===== src/rtl/partial_sum_accumulator.sv =====
// partial_sum_accumulator
//
// Collects groups of partial-sum pairs from an upstream adder stage into a
// wide unsigned accumulator. When a group closes, the result goes out as three
// RADIX-bit limbs: low, high and guard. A group closes either on a beat with
// in_last set, or when it reaches MAX_BEATS beats. Closing by the beat limit
// sets the sticky err_overflow flag.
//
// Ports
//   clk           rising-edge clock
//   rst_n         asynchronous active-low reset
//   in_valid      upstream beat valid
//   in_ready      block can accept a beat (ACCUM only; 0 while in reset)
//   in_res_0/1    two 2*RADIX-bit partial sums per beat
//   in_last       final beat of the current group
//   out_valid     output limb valid (EMIT only)
//   out_ready     downstream accepts the limb
//   out_limb      current limb (low, high, or zero-extended guard bits)
//   out_idx       limb index: 0 = low, 1 = high, 2 = guard
//   out_last      guard limb on the output
//   err_overflow  sticky: a group was closed by the beat limit
module partial_sum_accumulator #(
  parameter int RADIX     = 54,
  parameter int GUARD     = 4,
  parameter int MAX_BEATS = 8
) (
  input  logic               clk,
  input  logic               rst_n,
  input  logic               in_valid,
  output logic               in_ready,
  input  logic [2*RADIX-1:0] in_res_0,
  input  logic [2*RADIX-1:0] in_res_1,
  input  logic               in_last,
  output logic               out_valid,
  input  logic               out_ready,
  output logic [RADIX-1:0]   out_limb,
  output logic [1:0]         out_idx,
  output logic               out_last,
  output logic               err_overflow
);

  localparam int PS_W  = 2 * RADIX;
  localparam int ACC_W = PS_W + GUARD;
  localparam int CNT_W = (MAX_BEATS > 1) ? $clog2(MAX_BEATS) : 1;
  localparam logic [CNT_W-1:0] CNT_LAST  = CNT_W'(MAX_BEATS - 1);
  localparam logic [1:0]       IDX_GUARD = 2'd2;

  typedef enum logic {ACCUM, EMIT} state_t;

  state_t            state_q, state_d;
  logic [ACC_W-1:0]  acc_q, acc_d;
  logic [CNT_W-1:0]  cnt_q, cnt_d;
  logic [1:0]        idx_q, idx_d;
  logic              err_q, err_d;
  // Holds in_ready low until the first clock edge after reset release.
  logic              live_q;

  logic              beat_take;
  logic              limb_take;
  logic [ACC_W-1:0]  beat_sum;

  // Limb selection: the guard bits are zero-extended up to a full limb.
  function automatic logic [RADIX-1:0] limb_sel(input logic [ACC_W-1:0] acc,
                                                input logic [1:0]       idx);
    logic [RADIX-1:0] limb;
    case (idx)
      2'd0:    limb = acc[RADIX-1:0];
      2'd1:    limb = acc[PS_W-1:RADIX];
      2'd2:    limb = RADIX'(acc[ACC_W-1:PS_W]);
      default: limb = '0;
    endcase
    return limb;
  endfunction

  always_comb begin
    in_ready  = (state_q == ACCUM) && live_q;
    out_valid = (state_q == EMIT);
    out_idx   = idx_q;
    out_last  = (state_q == EMIT) && (idx_q == IDX_GUARD);
    out_limb  = limb_sel(acc_q, idx_q);
    err_overflow = err_q;

    beat_take = in_valid && in_ready;
    limb_take = out_valid && out_ready;
    // Both operands are zero-extended first so the carry out of 2*RADIX is kept.
    beat_sum  = ACC_W'(in_res_0) + ACC_W'(in_res_1);

    state_d = state_q;
    acc_d   = acc_q;
    cnt_d   = cnt_q;
    idx_d   = idx_q;
    err_d   = err_q;

    case (state_q)
      ACCUM: begin
        if (beat_take) begin
          // A zero count marks the first beat, which replaces the old result.
          acc_d = ((cnt_q == '0) ? '0 : acc_q) + beat_sum;
          if (in_last || (cnt_q == CNT_LAST)) begin
            state_d = EMIT;
            idx_d   = '0;
            if (!in_last) err_d = 1'b1;
          end else begin
            cnt_d = cnt_q + CNT_W'(1);
          end
        end
      end
      EMIT: begin
        if (limb_take) begin
          if (idx_q == IDX_GUARD) begin
            state_d = ACCUM;
            idx_d   = '0;
            cnt_d   = '0;
          end else begin
            idx_d = idx_q + 2'd1;
          end
        end
      end
      default: begin
        state_d = ACCUM;
        cnt_d   = '0;
        idx_d   = '0;
      end
    endcase
  end

  always_ff @(posedge clk or negedge rst_n) begin
    if (!rst_n) begin
      state_q <= ACCUM;
      acc_q   <= '0;
      cnt_q   <= '0;
      idx_q   <= '0;
      err_q   <= 1'b0;
      live_q  <= 1'b0;
    end else begin
      state_q <= state_d;
      acc_q   <= acc_d;
      cnt_q   <= cnt_d;
      idx_q   <= idx_d;
      err_q   <= err_d;
      live_q  <= 1'b1;
    end
  end

endmodule


===== config.mk =====
export PLATFORM = ihp-sg13g2
export DESIGN_NAME = partial_sum_accumulator
export DESIGN_NICKNAME = d
export VERILOG_FILES = /design/src/rtl/partial_sum_accumulator.sv
export SDC_FILE = /design/constraint.sdc
export NUM_CORES = 1
export LEC_CHECK = 0
export ABC_AREA = 1
export BUFFER_PORTS_ARGS = -buffer_cell sg13g2_buf_2
export CAP_MARGIN = 20
export CORE_MARGIN = 17
export CORE_UTILIZATION = 45
export CTS_BUF_LIST = sg13g2_buf_2
export DETAILED_ROUTE_END_ITERATION = 8
export HOLD_SLACK_MARGIN = 0.05
export PLACE_DENSITY = 0.65
export SKIP_CTS_REPAIR_TIMING = 1
export SYNTH_ARGS = -nofsm -noshare
export SYNTH_HDL_FRONTEND = slang
export SYNTH_SLANG_ARGS = --single-unit

===== constraint.sdc =====
create_clock -name clk -period 4.6 [get_ports clk]
set_input_delay 0.92 -clock clk [delete_from_list [all_inputs] [get_ports clk]]
set_output_delay 0.92 -clock clk [all_outputs]
set_load 0.01 [all_outputs]

==> summary.md, run 1 <==
| Metric | Value |
|---|---|
| Initial Util | `45.87%` |
| Die Ht | `283.8 um` |
| Area occupied by multi-input gates | `19120 sq um` |
| RD Place Congestion | `0.5282` |
| R2r setup slk | `620 ps` |
| RSZ-0062 raised after global routing | `no` |
| Dpl cells | `2984` |
| Largest stage delay, worst path | `210 ps` |
| Core ar. | `61210 sq um` |
| Sequential area share after synthesis | `20.94%` |
| Num CTS Buffers | `49` |
| Period minus WS final | `3982 ps` |
| Number of global-route vias before repair | `16862` |
| Cell Area, Synth | `28080 sq um` |
| Antenna-violating nets left | `0` |
| Crit Path Class | `flop to flop` |
| # rows | `65` |
| F_max | `0.2512 GHz` |
| Top cells by area, synth | `dfrbpq_1 (21%), nor2_1 (13%), nand2_1 (12%)` |
| Drt drc | `0` |
| Total Nets Final | `3256` |
| Initial drt markers | `879` |
| Slew headroom | `87.96%` |
| Top_reg_cell synth | `dfrbpq_1` |
| Setup violators final | `0` |
| Core Util, Final | `50.67%` |
| Post-Syn Instances | `2686` |
| I/O pins | `281` |
| Max-fanout violation count | `1` |
| Most area-hungry cell type in the Yosys netlist | `dfrbpq_1` |
| Clock Sink Count | `120` |
| Period utilization | `86.56%` |
| Fillers | `3986` |
| Crit-path max FO | `8` |
| Tap cell count | `0` |
| Clk root buf | `buf_2` |
| Failing checks | `fanout limit` |
| Final cell count without fillers | `3041` |
| Worst-path clk slew | `60 ps` |
| Wire per inst | `23.63 um` |
| #FFs+latches synth | `120` |
| Width of the die | `283.8 um` |
| WL final | `71.86 mm` |
| Share of cells above drive strength 1 | `15.46%` |
| Max Root-Sink Buffers | `3` |
| CTS tree | `done` |
| Largest net degree at the start of global routing | `17` |
| YS warnings | `1` |
| Status | `finished, violations left` |
| Tightest Pin Transition | `301.8 ps` |
| I/O Buffers | `280` |
| Post-synthesis area per instance | `10.45 sq um` |
| Die area | `80540 sq um` |
| First-pass GRT wire length | `108.9 mm` |
| First-pass DRT Iterations | `5` |
| Hpwl dp | `62.76 mm` |
| Fin area | `31010 sq um` |
| Initial antenna violation count | `0` |
| Post-synthesis cell type count | `32` |
| ANT cells | `0` |
| Placed Area | `30520 sq um` |
| GRT Util Overall | `11.54%` |
| Clk Latency, worst-skew pair | `450 ps` |
| Setup TNS | `0 ps` |
| CP dominant cell by count | `nand2_2` |
| # H-tree levels | `5` |
| Arr. time, crit path | `4310 ps` |
| HP Class | `flop to flop` |
| Layout Area Growth over Synthesis | `10.45%` |
| CP Launch Type | `flop` |
| Via Count | `16828` |
| GRT overflow | `0` |
| DR vias/cell | `5.534` |
| Total of max-cap violations | `0` |
| Final hold viol count | `0` |
| Area occupied by registers | `5879 sq um` |
| Setup crit end kind | `flop` |
| CP max stage cell | `dfrbpq_1` |
| Setup Skew | `23.53 ps` |
| Fin. max-slew vios | `0` |
| Required time worst endpoint | `4930 ps` |
| Share of the synthesized area in the top cell type | `20.94%` |
| Post-Syn Nets | `2907` |
layer usage:
metal | wire length [um] | global-route usage [%]
Metal5 | 29 | 0
Metal2 | 35290 | 26.99
Metal3 | 33420 | 19.52
Metal4 | 3119 | 0.3937
cells in the mapped netlist, types with 3 or more instances:
cell type / n
buf_1: 52
dfrbpq_1: 120
and2_1: 20
buf_4: 7
nor2b_1: 34
buf_2: 5
nand2b_1: 28
buf_8: 6
nand2_2: 126
nand3_1: 50
xnor2_1: 156
o21ai_1: 129
xor2_1: 160
a221oi_1: 8
nor2_1: 496
nand2_1: 462
or2_1: 18
a21o_1: 10
inv_1: 420
nor2_2: 3
a21oi_1: 343
nor3_1: 16
nand2b_2: 5
placed cells by master (no fill, tap or decap), types with 18 or more instances in the layout:
cell type,Yosys,final
nand2_1,462,462
and2_1,20,20
dfrbpq_1,120,120
nor2_1,496,496
nand2b_1,28,28
or2_1,18,18
buf_1,52,88
nand2_2,126,126
o21ai_1,129,129
a21oi_1,343,343
xnor2_1,156,156
buf_2,5,330
nor2b_1,34,34
xor2_1,160,160
nand3_1,50,50
inv_1,420,428
path summary, 6_finish.rpt:
| check | startpoint | to | depth (start not counted) |
|---|---|---|---|
| worst min-delay path | err_overflow | err_overflow | 2 |
| worst min register to register | err_overflow | err_overflow | 2 |
| worst max register to register | cnt_q[0] | acc_q[100] | 54 |
| min in group asynchronous | rst_n | acc_q[71] | 1 |
| worst max-delay path | cnt_q[0] | acc_q[100] | 54 |
| max in group asynchronous | rst_n | acc_q[46] | 4 |
final cells by class:
class                           instances  share of cell area (%)
Clock buffer                           49                   1.433
Multi-Input combinational cell       2070                   61.65
Tie cell                                1                 0.02340
Inverter                              423                   7.465
Timing Repair Buffer                  370                   10.33
Clock inverter                          8                  0.1404
Sequential cell                       120                   18.96
critical path: cells and delay by family, from the launching register on:
kind / cells / cell delay, ps
buf+inv: 2 / 310
simple gates: 50 / 3060
flops: 1 / 210
xor+xnor: 2 / 280
logic make-up after synthesis:
logic type	count (synthesis)	synth area share, %
simple gates	1263	35.59
buf+inv	495	10.94
compound gates	491	16.17
xor+xnor	316	16.34
flops	120	20.94
other cells	1	0.02585
registers in the layout, indices dropped and copies added (netlist names):
register      flops
out_idx           2
cnt_q             3
err_overflow      1
live_q            1
out_valid         1
acc_q           112
stage by stage:
| stage | hold slack, ps | worst slack (ps) |
|---|---|---|
| floorplan | 274.6 | 853.1 |
| finish | 288.5 | 618.4 |
| global placement | 273.4 | 331.6 |
| global route | 321.2 | 138.4 |
| detailed placement | 279.8 | 221.5 |
| CTS | 293.9 | 613.6 |
Power of run 1 is left out: the tool's default activity adds up to more than one toggle a clock period on the data nets, which glitch-free logic cannot reach.
==> run 2: changes to the inputs <==
RECOVER_POWER = 100   (was default)
==> run 2 against run 1 <==
  * The flow still finishes with violations (fanout limit)
  * Die area did not move
  * Utilization fell by 0.29 points
  * First-iteration DRC count rose by 0.68%
  * Worst hold slack got worse by 1.5 ps
  * Global-route usage did not move
  * Clock skew rose by 3.6 ps
  * Flip-flop and latch count did not move
  * Non-clock buffer count did not move
==> summary.md, run 2 (synthesized netlist as in run 1, its figures left out) <==
| Metric | Value |
|---|---|
| Bufs and invs on worst path | `2` |
| Required time worst endpoint | `4930 ps` |
| Commonest non-fill, non-tap cell in the layout | `nor2_1` |
| WL final | `71.87 mm` |
| Num CTS Buffers | `49` |
| GRT overflow | `0` |
| Crit-path max FO | `8` |
| Metal4 usage | `0.3937%` |
| Die area | `80540 sq um` |
| ANT cells | `0` |
| Setup Skew | `27.11 ps` |
| Tightest Pin Transition | `314.0 ps` |
| Width of the die | `283.8 um` |
| R2r setup slk | `540 ps` |
| Metal3 usage | `19.52%` |
| Fillers | `4028` |
| Antenna-violating nets left | `0` |
| Max-fanout violation count | `1` |
| Worst-path clk slew | `60 ps` |
| Core ar. | `61210 sq um` |
| I/O pins | `281` |
| # rows | `65` |
| RSZ-0062 raised after global routing | `no` |
| DR vias/cell | `5.533` |
| Tap cell count | `0` |
| Initial Util | `45.87%` |
| Period utilization | `88.27%` |
| Clk root buf | `buf_2` |
| Setup violators final | `0` |
| Slew headroom | `87.48%` |
| Number of global-route vias before repair | `16862` |
| Total Nets Final | `3256` |
| Setup crit end kind | `flop` |
| Crit Path Class | `flop to flop` |
| Share of cells above drive strength 1 | `12.86%` |
| Max Root-Sink Buffers | `3` |
| Hpwl dp | `62.76 mm` |
| Failing checks | `fanout limit` |
| Clk Latency, worst-skew pair | `450 ps` |
| Crit path max-delay family | `simple AND/OR/NAND/NOR gates` |
| Via Count | `16827` |
| Max reg flops | `112` |
| Setup TNS | `0 ps` |
| Clock Sink Count | `120` |
| Layout Area Growth over Synthesis | `9.816%` |
| GRT Max-Usage Layer | `Metal2` |
| RD Place Congestion | `0.5282` |
| Commonest non-fill, non-tap cells in the layout | `nor2_1 (496), nand2_1 (479), inv_1 (429)` |
| Total of max-cap violations | `0` |
| Status | `finished, violations left` |
| I/O Buffers | `280` |
| Drt drc | `0` |
| Initial antenna violation count | `0` |
| Initial drt markers | `885` |
| CP max stage cell | `dfrbpq_1` |
| CP Launch Type | `flop` |
| First-pass DRT Iterations | `5` |
| F_max | `0.2463 GHz` |
| CTS tree | `done` |
| Die Ht | `283.8 um` |
| HP Class | `flop to flop` |
| Period minus WS final | `4060 ps` |
| Arr. time, crit path | `4390 ps` |
| # H-tree levels | `5` |
| First-pass GRT wire length | `108.9 mm` |
| Biggest register | `acc_q` |
| Largest stage delay, worst path | `220 ps` |
| Wire per inst | `23.63 um` |
| GRT Util Overall | `11.54%` |
| Fin. max-slew vios | `0` |
| Largest net degree at the start of global routing | `17` |
| CP dominant cell by count | `nand2_2` |
| Metal2 GRT Util | `26.99%` |
| Final hold viol count | `0` |
[run 2: worst min-delay path, stage by stage (launching register included)]
cell	delay (ps)
dfrbpq_1	180
inv_1	40
o21ai_1	40
[run 2: path summary, 6_finish.rpt]
check | startpoint | end | cells past startpoint
max | cnt_q[0] | acc_q[97] | 54
min | err_overflow | err_overflow | 2
max reg2reg | cnt_q[0] | acc_q[97] | 54
min reg2reg | err_overflow | err_overflow | 2
max in group asynchronous | rst_n | acc_q[46] | 4
min in group asynchronous | rst_n | acc_q[71] | 1
[run 2: layout make-up]
cell class | instances | area, sq um | share of cell area (%)
Timing Repair Buffer | 370 | 3092 | 10.03
Clock inverter | 8 | 43.55 | 0.1412
Inverter | 423 | 2310 | 7.491
Multi-Input combinational cell | 2070 | 19060 | 61.81
Sequential cell | 120 | 5879 | 19.07
Tie cell | 1 | 7.258 | 0.02354
Clock buffer | 49 | 444.5 | 1.442
[run 2: layer usage]
metal   vias up  wire [um]
Metal5        -         63
Metal4        8       2942
Metal3      403      33440
Metal2     7397      35430
Metal1     9019          -
[run 2: per-stage QoR]
stage	area [sq um]	cells	util (%)	setup WS, ps	hold WS, ps
after detailed placement	30520	2984	49.87	221.5	279.8
after global placement	30520	2984	49.87	331.6	273.4
final	30830	3041	50.38	539.6	287.0
after CTS	31010	3041	50.67	613.6	293.9
after global routing	30830	3041	50.38	70.66	320.6
after floorplan	28080	2686	-	853.1	274.6
Power of run 2 is left out for the same reason.
==> run 3: changes to the inputs <==
CORE_UTILIZATION = 55   (was 45)
PLACE_DENSITY = 0.77   (was 0.65)
==> run 3 against run 2 <==
  * The run still ends with fanout limit unresolved
  * Non-clock buffer count is 6 lower
  * First-iteration DRC count is 12% higher
  * Setup slack worse by 14 ps
  * Critical endpoint is now acc_q[108]
==> summary.md, run 3 (synthesized netlist as in run 1, its figures left out) <==
| Metric | Value |
|---|---|
| Status | `finished, violations left` |
| Failing checks | `fanout limit` |
| Dpl cells | `2978` |
| Crit Path Class | `flop to flop` |
| Setup violators final | `0` |
| Setup crit end kind | `flop` |
| Clk Latency, worst-skew pair | `450 ps` |
| GRT overflow | `0` |
| Slew headroom | `84.70%` |
| WHS Path Cells | `2` |
| CP dominant cell by count | `nand2_2` |
| Routed length on Metal4 | `3.570 mm` |
| Largest net degree at the start of global routing | `17` |
| Max Root-Sink Buffers | `3` |
| # H-tree levels | `5` |
| # rows | `59` |
| Total Nets Final | `3250` |
| Hpwl dp | `59.24 mm` |
| Bufs and invs on worst path | `1` |
| F_max | `0.2454 GHz` |
| GRT Util Overall | `12.90%` |
| DR vias/cell | `5.594` |
| R2r setup slk | `530 ps` |
| Via Count | `16979` |
| Period minus WS final | `4074 ps` |
| ANT cells | `0` |
| I/O pins | `281` |
| Fin. max-slew vios | `0` |
| Initial Util | `55.81%` |
| Wire per inst | `22.42 um` |
| Max-fanout violation count | `1` |
| Initial antenna violation count | `0` |
| Clock Sink Count | `120` |
| Tap cell count | `0` |
| Period utilization | `88.57%` |
| Total of max-cap violations | `0` |
| Max reg flops | `112` |
| First-pass GRT wire length | `104.1 mm` |
| Die Ht | `259.9 um` |
| Final hold viol count | `0` |
| R2R cell count | `52` |
| Metal3 WL | `30.11 mm` |
| Core ar. | `50310 sq um` |
| R2R Path End | `acc_q[108]` |
| CP Launch Type | `flop` |
| Initial drt markers | `994` |
| Tightest Pin Transition | `383.7 ps` |
| HP Start | `err_overflow` |
| Setup Skew | `28.18 ps` |
| Final cell count without fillers | `3035` |
| Antenna-violating nets left | `0` |
| First-pass DRT Iterations | `5` |
| Reg2reg start | `cnt_q[1]` |
| Largest stage delay, worst path | `210 ps` |
| Setup TNS | `0 ps` |
| Commonest non-fill, non-tap cell in the layout | `nor2_1` |
| Clk root buf | `buf_2` |
| Layout Area Growth over Synthesis | `9.596%` |
| Arr. time, crit path | `4400 ps` |
| Drt drc | `0` |
| Share of cells above drive strength 1 | `12.72%` |
| Hold Path End | `err_overflow` |
| RSZ-0062 raised after global routing | `no` |
| Num CTS Buffers | `49` |
| Crit-path max FO | `6` |
| CP max stage cell | `nand2_1` |
| Biggest register | `acc_q` |
| WL final | `68.04 mm` |
| Commonest non-fill, non-tap cells in the layout | `nor2_1 (496), nand2_1 (481), inv_1 (429)` |
| Required time worst endpoint | `4920 ps` |
| HP Class | `flop to flop` |
| Die area | `67570 sq um` |
| Metal2 WL | `34.30 mm` |
| CTS tree | `done` |
| Crit path max-delay family | `simple AND/OR/NAND/NOR gates` |
| Worst-path clk slew | `50 ps` |
| I/O Buffers | `280` |
| Width of the die | `259.9 um` |
| Number of global-route vias before repair | `16407` |
| RD Place Congestion | `0.5629` |
[run 3: cell types whose count changed in the layout (fill, tap and decap cells not counted), sizes merged]
cell  change
buf       -6
[run 3: metal layers]
layer / vias up / share of wire (%) / track usage, %
Metal2: 7423 / 50 / 31.30
Metal1: 9006 / - / -
Metal4: 9 / 5.2 / 0.5543
Metal5: - / 0.079 / 0
Metal3: 541 / 44 / 20.88
[run 3: cell type report]
class	instances	area (sq um)
timing repair buffer	364	3037
inverter	423	2310
clock buffer	49	444.5
fill	3057	19540
tie	1	7.258
sequential	120	5879
multi-input combinational	2070	19050
clock inverter	8	43.55
[run 3: worst max path at each step]
stage | cells past startpoint | startpoint | slack (ps) | endpoint
2_1_floorplan | 52 | in_res_1[1] | 850 | acc_q[106]
3_3_place_gp | 52 | in_res_0[0] | 350 | acc_q[97]
3_5_place_dp | 52 | in_res_0[0] | 200 | acc_q[97]
4_1_cts | 52 | in_res_0[0] | 650 | acc_q[97]
5_1_grt | 51 | cnt_q[1] | 140 | acc_q[107]
6_report | 52 | cnt_q[1] | 530 | acc_q[108]
[run 3: stage by stage]
step / area (sq um) / setup slack, ps / hold slack [ps] / util, %
after floorplan: 28080 / 853.1 / 274.6 / -
after global placement: 30470 / 351.2 / 274.0 / 60.56
after detailed placement: 30470 / 199.0 / 274.5 / 60.56
after CTS: 30960 / 648.3 / 289.7 / 61.53
after global routing: 30770 / 138.0 / 313.7 / 61.16
final: 30770 / 525.8 / 286.9 / 61.16
[run 3: tightest hold or removal path, stage by stage, from the launching register on]
cell	delay, ps
dfrbpq_1	180
inv_1	40
o21ai_1	40
Power of run 3 is left out for the same reason.
